Note: the PDK is modified. The flow below ran on ASAP7 with modified .lib files, in which the cells' delays, pin capacitances and power were randomly rescaled. The results are therefore not those of the original ASAP7. The other PDK files (.lef, .gds, wire RC) are unchanged.

[config.mk]
export PLATFORM = asap7
export DESIGN_NAME = pc_interrupt_sequencer_flat
export DESIGN_NICKNAME = d
export VERILOG_FILES = /design/src/rtl/pc_interrupt_sequencer_if.sv /design/src/rtl/pc_interrupt_sequencer.sv /design/src/flat_wrapper.sv
export SDC_FILE = /design/constraint.sdc
export NUM_CORES = 1
export LEC_CHECK = 0
export ABC_CLOCK_PERIOD_IN_PS = 1310
export BUFFER_PORTS_ARGS = -buffer_cell BUFx2_ASAP7_75t_R
export CAP_MARGIN = 10
export CORE_AREA = 1.2 1.2 5.3 5.5
export CORNER = WC
export CTS_CLUSTER_SIZE = 16
export DETAILED_ROUTE_END_ITERATION = 10
export DIE_AREA = 0 0 6.5 6.7
export PLACE_DENSITY_LB_ADDON = 0.2
export SLEW_MARGIN = 5
export SYNTH_ARGS = -nofsm -noshare
export SYNTH_HDL_FRONTEND = slang
export SYNTH_SLANG_ARGS = --single-unit
export WC_NLDM_LIB_FILES = /design/modified/asap7sc7p5t_AO_RVT_SS_nldm_211120.lib /design/modified/asap7sc7p5t_INVBUF_RVT_SS_nldm_220122.lib /design/modified/asap7sc7p5t_OA_RVT_SS_nldm_211120.lib /design/modified/asap7sc7p5t_SIMPLE_RVT_SS_nldm_211120.lib /design/modified/asap7sc7p5t_SEQ_RVT_SS_nldm_220123.lib
[constraint.sdc]
# times in ps, capacitances in fF
create_clock -name CLK -period 1310 [get_ports CLK]
set_clock_uncertainty 10 [all_clocks]
set_input_delay 0 -clock CLK [delete_from_list [all_inputs] [get_ports CLK]]
set_output_delay 0 -clock CLK [all_outputs]
set_load 3 [all_outputs]
[src/rtl/pc_interrupt_sequencer_if.sv]
// Handshake bundle between the instruction decoder/sequencer and the
// interrupt sequencer in front of the program counter.
//   master : decoder side, drives phase strobes, decoded RETI/EI/DI and raw requests
//   slave  : interrupt sequencer, drives PC select, return-register loads, acks,
//            global enable and current nesting level
interface pc_interrupt_sequencer_if;
    logic       FETCH;
    logic       DECODE;
    logic       PC_ENX;
    logic       INT0_REQ;
    logic       INT1_REQ;
    logic       RETI;
    logic       EI;
    logic       DI;
    logic [2:0] PC_NEXTX;
    logic       PC_LD_INT0X;
    logic       PC_LD_INT1X;
    logic       INT0_ACK;
    logic       INT1_ACK;
    logic       INTEN;
    logic [1:0] ISR_LEVEL;

    modport master (
        output FETCH, DECODE, PC_ENX, INT0_REQ, INT1_REQ, RETI, EI, DI,
        input  PC_NEXTX, PC_LD_INT0X, PC_LD_INT1X, INT0_ACK, INT1_ACK, INTEN, ISR_LEVEL
    );

    modport slave (
        input  FETCH, DECODE, PC_ENX, INT0_REQ, INT1_REQ, RETI, EI, DI,
        output PC_NEXTX, PC_LD_INT0X, PC_LD_INT1X, INT0_ACK, INT1_ACK, INTEN, ISR_LEVEL
    );
endinterface

[src/rtl/pc_interrupt_sequencer.sv]
// Interrupt and return sequencer for the program counter.
// Synchronises INT0_REQ (high priority) and INT1_REQ (low priority), latches
// rising edges as pending, and at each FETCH & PC_ENX decision point selects
// the PC next address: sequential, vector INTV0 (0x0004) / INTV1 (0x0008), or
// return through the INT0/INT1 return register. One level of nesting: INT0
// may preempt an INT1 handler, never the reverse.
// Ports:
//   CLK     system clock, rising edge
//   RESETN  asynchronous active-low reset
//   bus     slave side of pc_interrupt_sequencer_if (strobes in; PC_NEXTX,
//           PC_LD_INTxX, INTx_ACK, INTEN, ISR_LEVEL out)
module pc_interrupt_sequencer (
    input  logic                      CLK,
    input  logic                      RESETN,
    pc_interrupt_sequencer_if.slave   bus
);
    localparam logic [2:0] PC_NEXTX_NEXT  = 3'd0;
    localparam logic [2:0] PC_NEXTX_INTV0 = 3'd1;
    localparam logic [2:0] PC_NEXTX_INTV1 = 3'd2;
    localparam logic [2:0] PC_NEXTX_INTR0 = 3'd3;
    localparam logic [2:0] PC_NEXTX_INTR1 = 3'd4;

    typedef enum logic [1:0] {
        IDLE      = 2'b00,
        IN1       = 2'b01,
        IN0       = 2'b10,
        IN0_OVER1 = 2'b11
    } state_t;

    state_t     state, next_state;
    logic [1:0] sync0, sync1;
    logic       prev0, prev1;
    logic       pend0, pend1;
    logic       ret_pend;
    logic       inten;
    logic       edge0, edge1;
    logic       decision;
    logic [2:0] nextx;
    logic       take0, take1;

    assign edge0    = sync0[1] & ~prev0;
    assign edge1    = sync1[1] & ~prev1;
    assign decision = bus.FETCH & bus.PC_ENX;

    always_ff @(posedge CLK or negedge RESETN) begin
        if (!RESETN) begin
            state    <= IDLE;
            sync0    <= '0;
            sync1    <= '0;
            prev0    <= 1'b0;
            prev1    <= 1'b0;
            pend0    <= 1'b0;
            pend1    <= 1'b0;
            ret_pend <= 1'b0;
            inten    <= 1'b0;
        end else begin
            state    <= next_state;
            sync0    <= {sync0[0], bus.INT0_REQ};
            sync1    <= {sync1[0], bus.INT1_REQ};
            prev0    <= sync0[1];
            prev1    <= sync1[1];
            // A new edge in the same cycle as the take keeps the request alive
            pend0    <= edge0 | (pend0 & ~take0);
            pend1    <= edge1 | (pend1 & ~take1);
            if (bus.DECODE && bus.RETI) begin
                ret_pend <= 1'b1;
            end else if (decision) begin
                ret_pend <= 1'b0;
            end
            if (bus.DECODE) begin
                if (bus.DI) begin
                    inten <= 1'b0;
                end else if (bus.EI) begin
                    inten <= 1'b1;
                end
            end
        end
    end

    // Return has strict precedence, so a return and a take never share a
    // decision point; the take falls to the next one.
    always_comb begin
        next_state = state;
        nextx      = PC_NEXTX_NEXT;
        take0      = 1'b0;
        take1      = 1'b0;
        if (decision) begin
            if (ret_pend) begin
                case (state)
                    IN0: begin
                        next_state = IDLE;
                        nextx      = PC_NEXTX_INTR0;
                    end
                    IN0_OVER1: begin
                        next_state = IN1;
                        nextx      = PC_NEXTX_INTR0;
                    end
                    IN1: begin
                        next_state = IDLE;
                        nextx      = PC_NEXTX_INTR1;
                    end
                    default: ;
                endcase
            end else if (inten && pend0 && (state == IDLE || state == IN1)) begin
                take0      = 1'b1;
                nextx      = PC_NEXTX_INTV0;
                next_state = (state == IN1) ? IN0_OVER1 : IN0;
            end else if (inten && pend1 && state == IDLE) begin
                take1      = 1'b1;
                nextx      = PC_NEXTX_INTV1;
                next_state = IN1;
            end
        end
    end

    assign bus.PC_NEXTX    = nextx;
    assign bus.PC_LD_INT0X = take0;
    assign bus.PC_LD_INT1X = take1;
    assign bus.INT0_ACK    = take0;
    assign bus.INT1_ACK    = take1;
    assign bus.INTEN       = inten;
    assign bus.ISR_LEVEL   = state;
endmodule

[src/flat_wrapper.sv]
// flat-port wrapper written by rule: the top's interface ports become plain ports
module pc_interrupt_sequencer_flat 
  (CLK, RESETN, bus_FETCH, bus_DECODE, bus_PC_ENX, bus_INT0_REQ, bus_INT1_REQ, bus_RETI, bus_EI, bus_DI, bus_PC_NEXTX, bus_PC_LD_INT0X, bus_PC_LD_INT1X, bus_INT0_ACK, bus_INT1_ACK, bus_INTEN, bus_ISR_LEVEL);
  pc_interrupt_sequencer_if bus_i ();
  input  logic CLK;
  input  logic RESETN;
  input wire logic [$bits(bus_i.FETCH)-1:0] bus_FETCH;
  input wire logic [$bits(bus_i.DECODE)-1:0] bus_DECODE;
  input wire logic [$bits(bus_i.PC_ENX)-1:0] bus_PC_ENX;
  input wire logic [$bits(bus_i.INT0_REQ)-1:0] bus_INT0_REQ;
  input wire logic [$bits(bus_i.INT1_REQ)-1:0] bus_INT1_REQ;
  input wire logic [$bits(bus_i.RETI)-1:0] bus_RETI;
  input wire logic [$bits(bus_i.EI)-1:0] bus_EI;
  input wire logic [$bits(bus_i.DI)-1:0] bus_DI;
  output wire logic [$bits(bus_i.PC_NEXTX)-1:0] bus_PC_NEXTX;
  output wire logic [$bits(bus_i.PC_LD_INT0X)-1:0] bus_PC_LD_INT0X;
  output wire logic [$bits(bus_i.PC_LD_INT1X)-1:0] bus_PC_LD_INT1X;
  output wire logic [$bits(bus_i.INT0_ACK)-1:0] bus_INT0_ACK;
  output wire logic [$bits(bus_i.INT1_ACK)-1:0] bus_INT1_ACK;
  output wire logic [$bits(bus_i.INTEN)-1:0] bus_INTEN;
  output wire logic [$bits(bus_i.ISR_LEVEL)-1:0] bus_ISR_LEVEL;
  assign bus_i.FETCH = bus_FETCH;
  assign bus_i.DECODE = bus_DECODE;
  assign bus_i.PC_ENX = bus_PC_ENX;
  assign bus_i.INT0_REQ = bus_INT0_REQ;
  assign bus_i.INT1_REQ = bus_INT1_REQ;
  assign bus_i.RETI = bus_RETI;
  assign bus_i.EI = bus_EI;
  assign bus_i.DI = bus_DI;
  assign bus_PC_NEXTX = bus_i.PC_NEXTX;
  assign bus_PC_LD_INT0X = bus_i.PC_LD_INT0X;
  assign bus_PC_LD_INT1X = bus_i.PC_LD_INT1X;
  assign bus_INT0_ACK = bus_i.INT0_ACK;
  assign bus_INT1_ACK = bus_i.INT1_ACK;
  assign bus_INTEN = bus_i.INTEN;
  assign bus_ISR_LEVEL = bus_i.ISR_LEVEL;
  pc_interrupt_sequencer u_core (.CLK(CLK), .RESETN(RESETN), .bus(bus_i));
endmodule
[asap7_excerpts/config.mk]
# Some lines of asap7/config.mk
# A value set with ?= is a default, which the design's own settings replace.
export DONT_USE_CELLS          = *x1p*_ASAP7* *xp*_ASAP7*
export DONT_USE_CELLS          += SDF* ICG*
export PLACE_DENSITY ?= 0.60
export MIN_ROUTING_LAYER       ?= M2
export MIN_CLK_ROUTING_LAYER   ?= M4
export MAX_ROUTING_LAYER       ?= M7
[asap7_excerpts/tech.lef]
# Some lines of asap7/lef/asap7_tech_1x_201209.lef
LAYER M2
  TYPE ROUTING ;
  DIRECTION HORIZONTAL ;
  WIDTH 0.018 ;
  PITCH 0.045 0.036 ;
END M2
LAYER M3
  TYPE ROUTING ;
  DIRECTION VERTICAL ;
  PITCH 0.036 ;
  WIDTH 0.018 ;
END M3
LAYER M4
  TYPE ROUTING ;
  DIRECTION HORIZONTAL ;
  PITCH 0.048 ;
  WIDTH 0.024 ;
END M4
LAYER M5
  TYPE ROUTING ;
  DIRECTION VERTICAL ;
  PITCH 0.048 ;
  WIDTH 0.024 ;
END M5
LAYER M6
  TYPE ROUTING ;
  DIRECTION HORIZONTAL ;
  PITCH 0.064 ;
  WIDTH 0.032 ;
END M6
LAYER M7
  TYPE ROUTING ;
  DIRECTION VERTICAL ;
  PITCH 0.064 ;
  WIDTH 0.032 ;
  TYPE ROUTING ;
  DIRECTION VERTICAL ;
END M7
# Some lines of asap7/lef/asap7sc7p5t_28_R_1x_220121a.lef
SITE asap7sc7p5t
  CLASS CORE ;
  SIZE 0.054 BY 0.270 ;
END asap7sc7p5t
[asap7_excerpts/setRC.tcl]
# Some lines of asap7/setRC.tcl
# Resistance in kohm and capacitance in fF, per um of wire. Final timing uses extracted values instead.
set_layer_rc -layer M2 -resistance 4.62311E-02 -capacitance 1.84542E-01
set_layer_rc -layer M3 -resistance 3.63251E-02 -capacitance 1.53955E-01
set_layer_rc -layer M4 -resistance 2.03083E-02 -capacitance 1.89434E-01
set_layer_rc -layer M5 -resistance 1.93005E-02 -capacitance 1.71593E-01
set_layer_rc -layer M6 -resistance 1.18619E-02 -capacitance 1.76146E-01
set_layer_rc -layer M7 -resistance 1.25311E-02 -capacitance 1.47030E-01
set_wire_rc -signal -resistance 3.23151E-02 -capacitance 1.73323E-01
set_wire_rc -clock -resistance 5.13971E-02 -capacitance 1.44549E-01
[asap7_excerpts/modified/cells.lib]
/* modified .lib (not the original values) */
/* Excerpt of the modified library that the flow read. Cells: for some kinds of gate, the type with
   the most total area after synthesis (run 1). Some cells of the worst setup path after layout (run
   1) are included. Some of that path's arcs have their delay table, with only the index points near
   the path's slews and loads. Of an arc's conditions, only those that set its delay on the path are
   kept. Further tables are examples, with their first few index points only. All files have the
   units and conditions of the first. Other cells, attributes and tables are omitted. */
/* /design/modified/asap7sc7p5t_AO_RVT_SS_nldm_211120.lib (modified) */
library (asap7sc7p5t_AO_RVT_SS_nldm_211120) {
  delay_model : table_lookup;
  capacitive_load_unit (1,ff);
  leakage_power_unit : "1pW";
  time_unit : "1ps";
  voltage_unit : "1V";
  nom_voltage : 0.63;
  lu_table_template (delay_template_7x7_x1) {
    variable_1 : input_net_transition;
    variable_2 : total_output_net_capacitance;
  }
  cell (AO21x1_ASAP7_75t_R) {
    area : 0.08748;
    leakage_power () {
      value : 1212.63;
    }
    pin (Y) {
      direction : output;
      function : "(A1 * A2) + (B)";
    }
    pin (A1) {
      direction : input;
      capacitance : 0.519651;
    }
    pin (A2) {
      direction : input;
      capacitance : 0.533535;
    }
    pin (B) {
      direction : input;
      capacitance : 0.534432;
    }
  }
  cell (AO21x2_ASAP7_75t_R) {
    area : 0.10206;
    pin (Y) {
      direction : output;
      function : "(A1 * A2) + (B)";
      timing () {
        related_pin : "B";
        timing_sense : positive_unate;
        timing_type : combinational;
        when : "(!A1 * A2)";
        cell_rise (delay_template_7x7_x1) {
          index_1 ("20, 40, 80");
          index_2 ("1.44, 2.88, 5.76");
          values ( \
            "29.8908, 35.4697, 45.8435", \
            "37.064, 42.6641, 53.0286", \
            "47.1828, 52.9881, 63.431" \
          );
        }
      }
    }
    pin (A1) {
      direction : input;
      capacitance : 0.520103;
    }
    pin (A2) {
      direction : input;
      capacitance : 0.534983;
    }
    pin (B) {
      direction : input;
      capacitance : 0.535591;
    }
  }
}
/* /design/modified/asap7sc7p5t_INVBUF_RVT_SS_nldm_220122.lib (modified) */
library (asap7sc7p5t_INVBUF_RVT_SS_nldm_211120) {
  lu_table_template (delay_template_7x7_x1) {
    variable_1 : input_net_transition;
    variable_2 : total_output_net_capacitance;
  }
  power_lut_template (power_template_7x7_x1) {
    variable_1 : input_transition_time;
    variable_2 : total_output_net_capacitance;
  }
  cell (BUFx2_ASAP7_75t_R) {
    area : 0.0729;
    leakage_power () {
      value : 1414.43;
    }
    pin (Y) {
      direction : output;
      function : "A";
      timing () {
        related_pin : "A";
        timing_sense : positive_unate;
        timing_type : combinational;
        cell_rise (delay_template_7x7_x1) {
          index_1 ("10, 20");
          index_2 ("1.44, 2.88, 5.76");
          values ( \
            "31.039, 37.3182, 48.6004", \
            "35.2785, 41.5011, 52.9111" \
          );
        }
      }
    }
    pin (A) {
      direction : input;
      capacitance : 0.481175;
    }
  }
  cell (INVx1_ASAP7_75t_R) {
    area : 0.04374;
    leakage_power () {
      value : 445.51;
    }
    pin (Y) {
      direction : output;
      function : "!A";
      internal_power () {
        related_pin : "A";
        rise_power (power_template_7x7_x1) {
          index_1 ("5, 10");
          index_2 ("0.72, 1.44");
          values ( \
            "0.0853318, 0.0866491", \
            "0.0828925, 0.0847701" \
          );
        }
      }
    }
    pin (A) {
      direction : input;
      capacitance : 0.706095;
    }
  }
  cell (INVx5_ASAP7_75t_R) {
    area : 0.10206;
    pin (Y) {
      direction : output;
      function : "!A";
      timing () {
        related_pin : "A";
        timing_sense : negative_unate;
        timing_type : combinational;
        cell_rise (delay_template_7x7_x1) {
          index_1 ("80, 160");
          index_2 ("2.88, 5.76, 11.52");
          values ( \
            "43.0486, 58.288, 81.8364", \
            "55.9577, 77.3666, 109.789" \
          );
        }
      }
    }
    pin (A) {
      direction : input;
      capacitance : 3.2913;
    }
  }
}
/* /design/modified/asap7sc7p5t_OA_RVT_SS_nldm_211120.lib (modified) */
library (asap7sc7p5t_OA_RVT_SS_nldm_211120) {
  lu_table_template (delay_template_7x7_x1) {
    variable_1 : input_net_transition;
    variable_2 : total_output_net_capacitance;
  }
  cell (OAI22x1_ASAP7_75t_R) {
    area : 0.1458;
    leakage_power () {
      value : 1806.85;
    }
    pin (Y) {
      direction : output;
      function : "(!A1 * !A2) + (!B1 * !B2)";
      timing () {
        related_pin : "A1";
        timing_sense : negative_unate;
        timing_type : combinational;
        cell_rise (delay_template_7x7_x1) {
          index_1 ("5, 10, 20");
          index_2 ("0.72, 1.44, 2.88");
          values ( \
            "18.677, 24.4568, 35.7772", \
            "20.1242, 25.9669, 37.3714", \
            "22.9787, 28.7928, 40.3144" \
          );
        }
      }
    }
    pin (A1) {
      direction : input;
      capacitance : 0.986373;
    }
    pin (A2) {
      direction : input;
      capacitance : 1.12479;
    }
    pin (B1) {
      direction : input;
      capacitance : 0.900174;
    }
    pin (B2) {
      direction : input;
      capacitance : 1.03847;
    }
  }
}
/* /design/modified/asap7sc7p5t_SIMPLE_RVT_SS_nldm_211120.lib (modified) */
library (asap7sc7p5t_SIMPLE_RVT_SS_nldm_211120) {
  lu_table_template (delay_template_7x7_x1) {
    variable_1 : input_net_transition;
    variable_2 : total_output_net_capacitance;
  }
  power_lut_template (power_template_7x7_x1) {
    variable_1 : input_transition_time;
    variable_2 : total_output_net_capacitance;
  }
  cell (AND4x2_ASAP7_75t_R) {
    area : 0.11664;
    pin (Y) {
      direction : output;
      function : "(A * B * C * D)";
      timing () {
        related_pin : "D";
        timing_sense : positive_unate;
        timing_type : combinational;
        cell_rise (delay_template_7x7_x1) {
          index_1 ("40, 80");
          index_2 ("1.44, 2.88");
          values ( \
            "109.215, 122.997", \
            "120.198, 134.187" \
          );
        }
      }
    }
    pin (A) {
      direction : input;
      capacitance : 0.684378;
    }
    pin (B) {
      direction : input;
      capacitance : 0.63258;
    }
    pin (C) {
      direction : input;
      capacitance : 0.62808;
    }
    pin (D) {
      direction : input;
      capacitance : 0.649994;
    }
  }
  cell (AND5x2_ASAP7_75t_R) {
    area : 0.2916;
    leakage_power () {
      value : 2516.5;
    }
    pin (Y) {
      direction : output;
      function : "(A * B * C * D * E)";
      internal_power () {
        related_pin : "E";
        rise_power (power_template_7x7_x1) {
          index_1 ("5, 10, 20");
          index_2 ("5.76, 11.52");
          values ( \
            "0.138504, 0.142627", \
            "0.137607, 0.141742", \
            "0.13605, 0.140196" \
          );
        }
      }
    }
    pin (A) {
      direction : input;
      capacitance : 1.15421;
    }
    pin (B) {
      direction : input;
      capacitance : 1.09753;
    }
    pin (C) {
      direction : input;
      capacitance : 1.13127;
    }
    pin (D) {
      direction : input;
      capacitance : 1.09366;
    }
    pin (E) {
      direction : input;
      capacitance : 1.07641;
    }
  }
  cell (NAND2x1_ASAP7_75t_R) {
    area : 0.08748;
    leakage_power () {
      value : 611.94;
    }
    pin (Y) {
      direction : output;
      function : "(!A) + (!B)";
      timing () {
        related_pin : "A";
        timing_sense : negative_unate;
        timing_type : combinational;
        cell_rise (delay_template_7x7_x1) {
          index_1 ("5, 10, 20");
          index_2 ("0.72, 1.44");
          values ( \
            "17.2097, 22.6666", \
            "19.1, 24.6038", \
            "23.1673, 28.6377" \
          );
        }
      }
    }
    pin (A) {
      direction : input;
      capacitance : 0.887903;
    }
    pin (B) {
      direction : input;
      capacitance : 0.887466;
    }
  }
  cell (NOR2x1_ASAP7_75t_R) {
    area : 0.08748;
    leakage_power () {
      value : 1000.87;
    }
    pin (Y) {
      direction : output;
      function : "(!A * !B)";
      timing () {
        related_pin : "A";
        timing_sense : negative_unate;
        timing_type : combinational;
        cell_rise (delay_template_7x7_x1) {
          index_1 ("5, 10, 20");
          index_2 ("0.72, 1.44, 2.88");
          values ( \
            "13.9447, 18.5948, 27.7935", \
            "15.5768, 20.2614, 29.4979", \
            "18.4022, 23.1218, 32.4145" \
          );
        }
      }
    }
    pin (A) {
      direction : input;
      capacitance : 0.893195;
    }
    pin (B) {
      direction : input;
      capacitance : 0.907871;
    }
  }
  cell (OR3x1_ASAP7_75t_R) {
    area : 0.08748;
    leakage_power () {
      value : 889.288;
    }
    pin (Y) {
      direction : output;
      function : "(A) + (B) + (C)";
      timing () {
        related_pin : "A";
        timing_sense : positive_unate;
        timing_type : combinational;
        cell_rise (delay_template_7x7_x1) {
          index_1 ("5, 10");
          index_2 ("0.72, 1.44, 2.88");
          values ( \
            "29.2612, 36.6741, 50.8788", \
            "31.9139, 39.3633, 53.6349" \
          );
        }
      }
    }
    pin (A) {
      direction : input;
      capacitance : 0.477786;
    }
    pin (B) {
      direction : input;
      capacitance : 0.444486;
    }
    pin (C) {
      direction : input;
      capacitance : 0.444939;
    }
  }
  cell (TIEHIx1_ASAP7_75t_R) {
    area : 0.04374;
    leakage_power () {
      value : 0.959242;
    }
    pin (H) {
      direction : output;
      function : "1";
    }
  }
}
/* /design/modified/asap7sc7p5t_SEQ_RVT_SS_nldm_220123.lib (modified) */
library (asap7sc7p5t_SEQ_RVT_SS_nldm_220123) {
  lu_table_template (delay_template_7x7) {
    variable_1 : input_net_transition;
    variable_2 : total_output_net_capacitance;
  }
  power_lut_template (passive_power_template_7x1) {
    variable_1 : input_transition_time;
  }
  cell (DFFASRHQNx1_ASAP7_75t_R) {
    area : 0.37908;
    leakage_power () {
      value : 2682.94;
    }
    pin (QN) {
      direction : output;
      function : "IQN";
      timing () {
        related_pin : "CLK";
        timing_sense : non_unate;
        timing_type : rising_edge;
        cell_fall (delay_template_7x7) {
          index_1 ("20, 40");
          index_2 ("2.88, 5.76");
          values ( \
            "146.64, 174.171", \
            "155.905, 183.417" \
          );
        }
      }
    }
    pin (CLK) {
      direction : input;
      capacitance : 0.386244;
      internal_power () {
        when : "(!D * !RESETN * !SETN * !QN)";
        rise_power (passive_power_template_7x1) {
          index_1 ("5, 10, 20");
          values ( \
            "0.239863, 0.238086, 0.235273" \
          );
        }
      }
    }
    pin (D) {
      direction : input;
      capacitance : 0.469752;
    }
    pin (RESETN) {
      direction : input;
      capacitance : 0.626582;
    }
    pin (SETN) {
      direction : input;
      capacitance : 0.913505;
    }
    ff (IQN,IQNN) {
      clear : "!SETN";
      clocked_on : "CLK";
      next_state : "!D";
      preset : "!RESETN";
    }
  }
}
The following results are with the modified .lib, not the original.
The excerpt's cells in the synthesized netlist (run 1).
Cells by type: DFFASRHQNx1 (count 12, area 4.549 µm²); INVx1 (count 10, area 0.437 µm²); AND5x2 (count 1, area 0.292 µm²); OAI22x1 (count 2, area 0.292 µm²); AND4x2 (count 2, area 0.233 µm²); AO21x1 (count 2, area 0.175 µm²); NAND2x1 (count 2, area 0.175 µm²); NOR2x1 (count 2, area 0.175 µm²); OR3x1 (count 2, area 0.175 µm²); BUFx2 (count 2, area 0.146 µm²); AO21x2 (count 1, area 0.102 µm²); INVx5 (count 1, area 0.102 µm²); TIEHIx1 (count 1, area 0.044 µm²); types not in the excerpt (4) (count 4, area 0.554 µm²); total (count 44, area 7.450 µm²).

Worst setup path after layout (run 1), arc by arc. Loads are pin plus wire capacitance. Wire resistance can move a delay away from a plain table lookup.

Path type: reg2out. Launch clock arrival: 69.8 ps.

Arcs: DFFASRHQNx1 (pins CLK to QN, edge in and out rise to fall, wire delay to the input 0.0 ps, slew at the input 37.5 ps, load 5.11 fF, cell delay 175.8 ps, arrival at the output 245.7 ps); INVx5 (pins A to Y, edge in and out fall to rise, wire delay to the input 0.4 ps, slew at the input 112.8 ps, load 1.25 fF, cell delay 38.3 ps, arrival at the output 284.3 ps); AND4x2 (pins D to Y, edge in and out rise to rise, wire delay to the input 0.1 ps, slew at the input 50.5 ps, load 2.01 fF, cell delay 117.6 ps, arrival at the output 401.9 ps); AND5x2 (pins E to Y, edge in and out rise to rise, wire delay to the input 0.2 ps, slew at the input 58.4 ps, load 2.73 fF, cell delay 136.1 ps, arrival at the output 538.1 ps); AO21x2 (pins B to Y, edge in and out rise to rise, wire delay to the input 0.1 ps, slew at the input 65.8 ps, load 0.52 fF, cell delay 40.0 ps, arrival at the output 578.2 ps); BUFx2 (pins A to Y, edge in and out rise to rise, wire delay to the input 0.0 ps, slew at the input 16.8 ps, load 3.11 fF, cell delay 41.0 ps, arrival at the output 619.2 ps).

Data arrival time: 619.5 ps. Data required time: 1300.0 ps. Path slack: 680.5 ps.

The following results are with the modified .lib, not the original.
==> results of run 1 <==
-- state kept, by name, summed over array words and instances (netlist names) --
signal	cells
u_core.bus.ISR_LEVEL	2
u_core.sync0	2
u_core.sync1	2
u_core.bus.INTEN	1
u_core.pend0	1
u_core.pend1	1
u_core.prev0	1
u_core.prev1	1
u_core.ret_pend	1
-- synth_stat cells (all sizes together), types with 2 or more instances --
library cell,n
INV,11
AND4,2
BUF,2
OR3,2
OAI22,2
AO21,3
NOR2,2
NAND2,2
DFFASRHQN,12
-- cell type report --
type,instances,area share (%)
Inverter,11,4.452
Multi-Input combinational cell,18,17.93
Tie cell,12,4.332
Sequential cell,12,37.55
Timing Repair Buffer,42,25.27
Tap cell,30,7.220
Clock buffer,4,3.249
-- final timing paths --
path                                   from                 endpoint  slack (ps)
max                        u_core.bus.INTEN          bus_PC_NEXTX[1]         681
min in group asynchronous            RESETN  u_core.bus.ISR_LEVEL[0]          14
min reg2reg                 u_core.sync1[0]          u_core.sync1[1]          95
min                            bus_INT0_REQ          u_core.sync0[0]           7
max in group asynchronous            RESETN          u_core.sync0[1]        1239
max reg2reg                u_core.bus.INTEN             u_core.pend1         791
-- power by group --
group          leakage (nW)  switching (mW)  internal (mW)  total, mW
Sequential             20.3        0.000765        0.00862    0.00940
Combinational          61.0         0.00216        0.00193    0.00415
Clock                  4.60         0.00249        0.00351    0.00600
-- per-stage QoR --
step	setup WS, ps	cells	power (mW)	util (%)
3_3_place_gp	776.8	102	0.01279	61.24
3_5_place_dp	770.6	102	0.01282	61.24
6_report	680.5	129	0.01956	73.87
5_1_grt	658.2	129	0.02048	73.87
4_1_cts	680.5	128	0.01966	73.42
2_1_floorplan	761.5	55	0.01154	-
-- tightest hold or removal path, delay by kind of cell --
| kind | cells | cell delay (ps) |
|---|---|---|
| buf+inv | 4 | 122 |
-- routing by layer --
metal	vias to the layer above	track usage [%]	share of wire (%)
M7	-	0	0
M3	31	9.909	47
M5	0	2.675	5.3
M2	306	8.696	34
M4	13	3.395	13
M6	0	0	0
M1	237	-	-
-- cells by family after synthesis --
| group | share of synthesized area (%) |
|---|---|
| AND/OR/NAND/NOR | 16.24 |
| other | 0.5871 |
| buffers and inverters | 9.198 |
| AO/OA/AOI/OAI | 12.92 |
| flip-flops | 61.06 |
==> out/qor.txt, run 1 <==
Crit. End Element = primary output
global placer's final weighted congestion = 0.4531
WP buf/inv = 2
DR DRC count = 0
FF-to-FF path depth = 4
Peak supply drop = 0.0004745 V
Hold Fails Final Rpt = 0
Detail Placement HPWL = 107.6 um
final instance area = 12.12 um^2
synthesized area = 7.450 um^2
diode count = 0
filler instances = 90
area of placed instances = 10.05 um^2
sequential element share of the synthesized area = 61.06%
postcts setup bufs = 0
Area contributors post-synth = DFFASRHQNx1 61%, INVx1 5.9%, AND5x2 3.9%
share of cells above drive strength 1 = 51.52%
Syn Inst Count = 44
DRT iter0 DRCs = 37
top cell type's share of synthesized area = 61.06%
Synth area leader = DFFASRHQNx1
Final Max Slew Viols = 0
Critical Path Fanout Max = 4
GR Overflow Total = 0
outcome = finished clean
arrival time at the worst endpoint = 619 ps
CP max-delay cell = DFFASRHQNx1
Detail Route Antenna Nets = 0
area of the multi-input gates = 2.172 um^2
largest net degree at the start of global routing = 13
Pleak = 85.88 nW
CP Class = flop to primary output
yosys warns = 1
Clock Sink Count = 12
WHS Path Cells = 4
Register Area = 4.549 um^2
M4 wire len = 19 um
final worst path period need = 629.5 ps
CTS Buf Count = 3
Crit path largest cell delay = 176 ps
TritonCTS clock tree = built
Port Buffers = 19
Core Box Area = 16.40 um^2
Die H = 6.700 um
vias per cell = 4.550
wire length on M2 = 52 um
Post-synth ARST share = 100.0%
total negative slack = 0 ps
crit share post-route = 48.05%
commonest non-fill, non-tap cell in the layout = BUFx2
WL per Instance = 1.178 um
cts hold-fix bufs = 22
Netlist cell types = 17
highest-count cells in the layout ignoring fill and taps = 45 x BUFx2, 12 x DFFASRHQNx1, 12 x TIEHIx1
first-pass GRT wire length = 263 um
drt pass-1 iters = 2
type of origin of the critical path = flop
mean area per synthesized cell = 0.1693 um^2
CP Depth = 5
Post-CTS Resized = 0
Worst-path clk slew = 37 ps
final setup violating endpoints = 0
Die ar. = 43.55 um^2
ys flop type = DFFASRHQNx1
delay-heaviest family, CP = simple AND/OR/NAND/NOR gates
DR vias = 587
synth-to-layout area growth = 62.63%
worst hold slack = 6.707 ps
H-tree lvl count = 1
initial core utilization = 45.42%
worst slew pin tran = 128.1 ps
Max-Cap Viols = 0
M3 WL post-DR = 72 um
Die W = 6.500 um
WP data required = 1300 ps
worst rel slew slack = 59.95%
nets = 110
fmax = 1589 MHz
worst hold path class = input port to flop
register bit total from synthesis = 12
Cell Pwr Density = 1614 nW/um^2
gr usage total = 4.989%
I/O Pins = 20
RSZ-0062 raised after global routing = no
Root Buffer = BUFx2
worst skew pair latency = 70 ps
clk buf depth = 2
crit-path cells = INVx5, AND4x2, AND5x2, AO21x2, BUFx2
number of global-route vias before repair = 614
Rows = 15
Total Routed Length = 152 um
No activity file was read; power rests on OpenSTA's default activity.
==> run 2, diff against run 1 <==
--- a/config.mk
+++ b/config.mk
@@ -5,14 +5,15 @@
 export SDC_FILE = /design/constraint.sdc
 export NUM_CORES = 1
 export LEC_CHECK = 0
-export ABC_CLOCK_PERIOD_IN_PS = 1310
+export ABC_AREA = 1
+export ABC_CLOCK_PERIOD_IN_PS = 568
 export BUFFER_PORTS_ARGS = -buffer_cell BUFx2_ASAP7_75t_R
 export CAP_MARGIN = 10
-export CORE_AREA = 1.2 1.2 5.3 5.5
+export CORE_MARGIN = 1.2
+export CORE_UTILIZATION = 46
 export CORNER = WC
 export CTS_CLUSTER_SIZE = 16
 export DETAILED_ROUTE_END_ITERATION = 10
-export DIE_AREA = 0 0 6.5 6.7
 export PLACE_DENSITY_LB_ADDON = 0.2
 export SLEW_MARGIN = 5
 export SYNTH_ARGS = -nofsm -noshare
==> constraint.sdc (replaced) <==
# times in ps, capacitances in fF
create_clock -name CLK -period 568 [get_ports CLK]
set_clock_uncertainty 10 [all_clocks]
set_input_delay 0 -clock CLK [delete_from_list [all_inputs] [get_ports CLK]]
set_output_delay 0 -clock CLK [all_outputs]
set_load 3 [all_outputs]
The following results are with the modified .lib, not the original.
==> out/qor.txt, run 2 <==
CP Class = flop to primary output
total negative slack = 0 ps (unchanged)
final setup violating endpoints = 0 (unchanged)
fmax = 1892 MHz
Rows = 15 (unchanged)
nets = 123 (+12%)
Cell Pwr Density = 4882 nW/um^2 (+200%)
TritonCTS clock tree = built
largest net degree at the start of global routing = 13 (unchanged)
diode count = 0 (unchanged)
area of placed instances = 11.78 um^2 (+17%)
vias per cell = 5.169 (+14%)
commonest non-fill, non-tap cell in the layout = BUFx2
worst slew pin tran = 167.1 ps (+38.95 ps)
register bit total from synthesis = 12 (unchanged)
Die ar. = 47.17 um^2 (+8.3%)
Peak supply drop = 0.002055 V (+330%)
crit share post-route = 93.03%
Root Buffer = BUFx2
Hold Fails Final Rpt = 0 (unchanged)
WL per Instance = 1.507 um (+28%)
drt pass-1 iters = 2 (unchanged)
Pleak = 96.19 nW (+12%)
postcts setup bufs = 0 (unchanged)
M3 WL post-DR = 110 um (+53%)
CTS Buf Count = 3 (unchanged)
type of origin of the critical path = flop
hold path endpoint = u_core.sync1[0]
Port Buffers = 19 (unchanged)
HP Start = bus_INT1_REQ
arrival time at the worst endpoint = 518 ps (-101 ps)
DR vias = 734 (+25%)
outcome = finished clean
initial core utilization = 51.85% (+6.4 points)
top cell type's share of synthesized area = 49.52% (-12 points)
Detail Route Antenna Nets = 0 (unchanged)
first-pass GRT wire length = 352 um (+34%)
Crit. End Element = primary output
share of cells above drive strength 1 = 54.46% (+2.9 points)
highest-count cells in the layout ignoring fill and taps = 45 x BUFx2, 12 x DFFASRHQNx1, 12 x TIEHIx1
Core Box Area = 17.71 um^2 (+8.0%)
DR DRC count = 0 (unchanged)
yosys warns = 1 (unchanged)
worst skew pair latency = 71 ps (+2 ps)
ys flop type = DFFASRHQNx1
cts hold-fix bufs = 22 (unchanged)
Final Max Slew Viols = 0 (unchanged)
Worst-path clk slew = 39 ps (about the same)
GR Overflow Total = 0 (unchanged)
number of global-route vias before repair = 738 (+20%)
clk buf depth = 2 (unchanged)
Die W = 6.868 um (+5.7%)
Post-CTS Resized = 0 (unchanged)
global placer's final weighted congestion = 0.4881 (+7.7%)
Synth area leader = DFFASRHQNx1
final instance area = 13.85 um^2 (+14%)
I/O Pins = 20 (unchanged)
Total Routed Length = 214 um (+41%)
M4 wire len = 29 um (+53%)
worst hold path class = input port to flop
RR Endpoint = u_core.pend0
Critical Path Fanout Max = 4 (unchanged)
Post-synth ARST share = 100.0% (unchanged)
RSZ-0062 raised after global routing = no
synthesized area = 9.185 um^2 (+23%)
sequential element share of the synthesized area = 49.52% (-12 points)
r2r startpoint = u_core.ret_pend
synth-to-layout area growth = 50.80%
Synth top cells by count = 12 x DFFASRHQNx1, 6 x INVx1, 5 x NOR2x1
Clock Sink Count = 12 (unchanged)
Area contributors post-synth = DFFASRHQNx1 50%, NOR2x2 6.3%, NOR2x1 4.8%
gr usage total = 6.157% (+1.2 points)
Detail Placement HPWL = 126.6 um (+18%)
Syn Inst Count = 57 (+30%)
WP data required = 558 ps (-742 ps)
mean area per synthesized cell = 0.1611 um^2 (-4.8%)
H-tree lvl count = 1 (unchanged)
Netlist cell types = 23 (+6)
worst rel slew slack = 47.78% (-12 points)
R2R Setup Slk = 91 ps (-700 ps)
final worst path period need = 528.4 ps
WHS Path Cells = 4 (unchanged)
Max-Cap Viols = 0 (unchanged)
wire length on M2 = 67 um (+29%)
FF-to-FF path depth = 6 (+2)
total power = 0.06763 mW (+250%)
count leader, synth = DFFASRHQNx1
Die H = 6.868 um (+2.5%)
DRT iter0 DRCs = 15 (-59%)
[run 2: cell count changes after synthesis, moves of 3 or more]
cell and change:
NOR2x2 +4, NOR2x1 +3, INVx1 -4, INVx4 +3
[run 2: power breakdown]
group	internal (mW)	total, mW	switching [mW]
clock network	0.00810	0.0142	0.00613
logic	0.0101	0.0268	0.0166
registers	0.0227	0.0266	0.00395
total	0.0409	0.0676	0.0266
[run 2: how the worst max path moves through the flow]
stage / startpoint / to / cells after the start
after floorplan: u_core.bus.ISR_LEVEL[1] / u_core.bus.ISR_LEVEL[0] / 7
after global placement: u_core.bus.ISR_LEVEL[1] / u_core.bus.ISR_LEVEL[0] / 7
after detailed placement: u_core.bus.ISR_LEVEL[1] / u_core.bus.ISR_LEVEL[0] / 7
after CTS: u_core.bus.ISR_LEVEL[1] / bus_PC_NEXTX[1] / 6
after global routing: u_core.ret_pend / bus_PC_NEXTX[0] / 6
final: u_core.ret_pend / bus_PC_NEXTX[0] / 6
[run 2: layout make-up]
cell class                 count  area (um^2)
sequential                    12        4.549
fill                          89        3.864
multi-input combinational     30        3.689
clock buffer                   4       0.3937
tie                           12       0.5249
tap                           30       0.8748
timing repair buffer          42        3.062
inverter                      12       0.7582
[run 2: cells by family (layout without fill, tap and decap cells)]
kind of cell,Yosys count,count (layout),synth area share (%)
and+or+nand+nor,18,18,24.13
buffers and inverters,14,58,9.841
AOI/OAI and AO/OA,12,12,16.03
DFF,12,12,49.52
other,1,12,0.4762
[run 2: worst max-delay path, cell delays in order (launching register included)]
cell	delay, ps
DFFASRHQNx1	179
INVx4	64
NOR2x2	39
INVx4	42
NOR2x2	32
AO21x1	45
BUFx2	44
[run 2: metal layers]
layer / global-route usage (%) / up-vias / part of all wire [%]
M7: 0 / - / 0
M6: 0 / 0 / 0
M5: 2.019 / 0 / 2.8
M4: 3.853 / 15 / 14
M3: 13.78 / 61 / 51
M2: 10.22 / 385 / 31
M1: - / 273 / -
[run 2: stage by stage]
step	hold WS [ps]	util [%]	instances	setup WS (ps)
2_1_floorplan	-47.85	-	68	93.50
3_3_place_gp	-4.594	66.50	115	98.01
3_5_place_dp	-4.244	66.50	115	98.45
4_1_cts	0.7231	77.78	141	39.86
5_1_grt	1.936	78.19	142	18.20
6_report	4.530	78.19	142	39.56
==> run 3, diff against run 2 <==
--- a/config.mk
+++ b/config.mk
@@ -10,10 +10,12 @@
 export BUFFER_PORTS_ARGS = -buffer_cell BUFx2_ASAP7_75t_R
 export CAP_MARGIN = 10
 export CORE_MARGIN = 1.2
-export CORE_UTILIZATION = 46
+export CORE_UTILIZATION = 48
 export CORNER = WC
+export CTS_BUF_LIST = BUFx2_ASAP7_75t_R BUFx4_ASAP7_75t_R BUFx8_ASAP7_75t_R
 export CTS_CLUSTER_SIZE = 16
 export DETAILED_ROUTE_END_ITERATION = 10
+export GPL_ROUTABILITY_DRIVEN = 0
 export PLACE_DENSITY_LB_ADDON = 0.2
 export SLEW_MARGIN = 5
 export SYNTH_ARGS = -nofsm -noshare
The following results are with the modified .lib, not the original.
==> out/qor.txt, run 3 (synthesis gave the netlist of run 2 again) <==
outcome = finished clean
Register Area = 4.549 um^2 (unchanged)
part of the power in registers = 39.7% (+0.3 points)
RSZ-0062 raised after global routing = no
total power = 0.06719 mW (-0.64%)
Cell Pwr Density = 4877 nW/um^2 (-0.12%)
Die H = 6.774 um (-1.4%)
diode count = 0 (unchanged)
synth-to-layout area growth = 50.01%
Max-Cap Viols = 0 (unchanged)
worst hold path class = input port to flop
Clock Sink Count = 12 (unchanged)
DRT iter0 DRCs = 6 (-9)
share of cells above drive strength 1 = 54.05% (-0.41 points)
Die W = 6.774 um (-1.4%)
final worst path period need = 532.5 ps (+4.075 ps)
fmax = 1878 MHz (-0.77%)
CTS Buf Count = 3 (unchanged)
Peak supply drop = 0.002293 V (+12%)
DR DRC count = 0 (unchanged)
setup ws final = 35.49 ps (-4.075 ps)
Port Buffers = 19 (unchanged)
number of global-route vias before repair = 660 (-11%)
sw frac = 39.09% (-0.32 points)
drt pass-1 iters = 2 (unchanged)
I/O Pins = 20 (unchanged)
WL per Instance = 1.305 um (-13%)
final instance area = 13.78 um^2 (-0.53%)
area of placed instances = 11.78 um^2 (unchanged)
commonest non-fill, non-tap cell in the layout = BUFx2
worst hold slack = 3.288 ps (-1.242 ps)
WP data required = 558 ps (about the same)
Die ar. = 45.89 um^2 (-2.7%)
TritonCTS clock tree = built
Rows = 15 (unchanged)
nets = 122 (-0.81%)
highest-count cells in the layout ignoring fill and taps = 44 x BUFx2, 12 x DFFASRHQNx1, 12 x TIEHIx1
GR Overflow Total = 0 (unchanged)
DR vias = 690 (-6.0%)
gr usage total = 5.969% (-0.19 points)
vias per cell = 4.894 (-5.3%)
Final Max Slew Viols = 0 (unchanged)
clk buf depth = 2 (unchanged)
Total Routed Length = 184 um (-14%)
total negative slack = 0 ps (unchanged)
initial core utilization = 52.50% (+0.65 points)
largest net degree at the start of global routing = 13 (unchanged)
arrival time at the worst endpoint = 523 ps (+4 ps)
Clk pwr share = 21.2% (+0.2 points)
Root Buffer = BUFx2
H-tree lvl count = 1 (unchanged)
worst rel slew slack = 46.75% (-1.0 points)
Core Box Area = 17.50 um^2 (-1.2%)
P_sw = 0.02627 mW (-1.4%)
Util after Layout = 78.75% (+0.56 points)
Post-CTS Resized = 0 (unchanged)
Detail Placement HPWL = 132.2 um (+4.4%)
type of origin of the critical path = flop
final setup violating endpoints = 0 (unchanged)
CP Class = flop to primary output
Critical Path Fanout Max = 4 (unchanged)
Pint = 0.04083 mW (-0.12%)
Hold Fails Final Rpt = 0 (unchanged)
worst skew pair latency = 72 ps (about the same)
Crit. End Element = primary output
worst slack, placed = 94.57 ps (-3.874 ps)
crit share post-route = 93.75% (+0.72 points)
Detail Route Antenna Nets = 0 (unchanged)
Pleak = 95.49 nW (-0.74%)
postcts setup bufs = 0 (unchanged)
Worst-path clk slew = 39 ps (about the same)
Inst Count DP = 115 (unchanged)
filler instances = 90 (+1.1%)
first-pass GRT wire length = 316 um (-10%)
area of the multi-input gates = 3.689 um^2 (unchanged)
final cell count without fillers = 141 (-0.70%)
worst slew pin tran = 170.4 ps (+3.305 ps)
combinational share of power = 39.1% (-0.5 points)
## run 3: path summary, 6_finish.rpt
path                                    to  slack [ps]  cells after the start       startpoint
max reg2reg                   u_core.pend0          91                      6  u_core.ret_pend
min                        u_core.sync1[0]           3                      4     bus_INT1_REQ
max                        bus_PC_NEXTX[0]          35                      6  u_core.ret_pend
max in group asynchronous  u_core.ret_pend         499                      5           RESETN
min reg2reg                u_core.sync1[1]          97                      1  u_core.sync1[0]
min in group asynchronous     u_core.prev1          11                      5           RESETN
## run 3: what timing repair did
item                                   4_1_cts  5_1_grt
hold buffers                                21        1
setup endpoints to repair                    0        0
endpoints found under the hold margin       17        1
## run 3: area by class of cell
cell class / instances / share of cell area, %
tie: 12 / 3.810
clock buffer: 4 / 2.857
tap: 30 / 6.349
multi-input combinational: 30 / 26.77
inverter: 12 / 5.503
timing repair buffer: 41 / 21.69
sequential: 12 / 33.02
## run 3: worst max-delay path: stages (launching register included)
cell	delay [ps]
DFFASRHQNx1	180
INVx4	66
NOR2x2	40
INVx4	41
NOR2x2	31
AO21x1	45
BUFx2	45
## run 3: power by group through the flow
| stage | combinational [mW] | sequential, mW | clock [mW] |
|---|---|---|---|
| finish | 0.0263 | 0.0267 | 0.0142 |
| global route | 0.0280 | 0.0269 | 0.0151 |
| global placement | 0.0241 | 0.0272 | 0 |
| detailed placement | 0.0243 | 0.0272 | 0 |
| CTS | 0.0264 | 0.0267 | 0.0143 |
| floorplan | 0.0193 | 0.0269 | 0 |
## run 3: layer usage
metal,vias up,track usage (%),routed length (um),share of wire (%)
M7,-,0,0,0
M6,0,0,0,0
M5,0,2.174,7,3.8
M4,11,4.419,30,16
M3,48,11.09,84,46
M2,360,11.82,62,34
M1,271,-,-,-
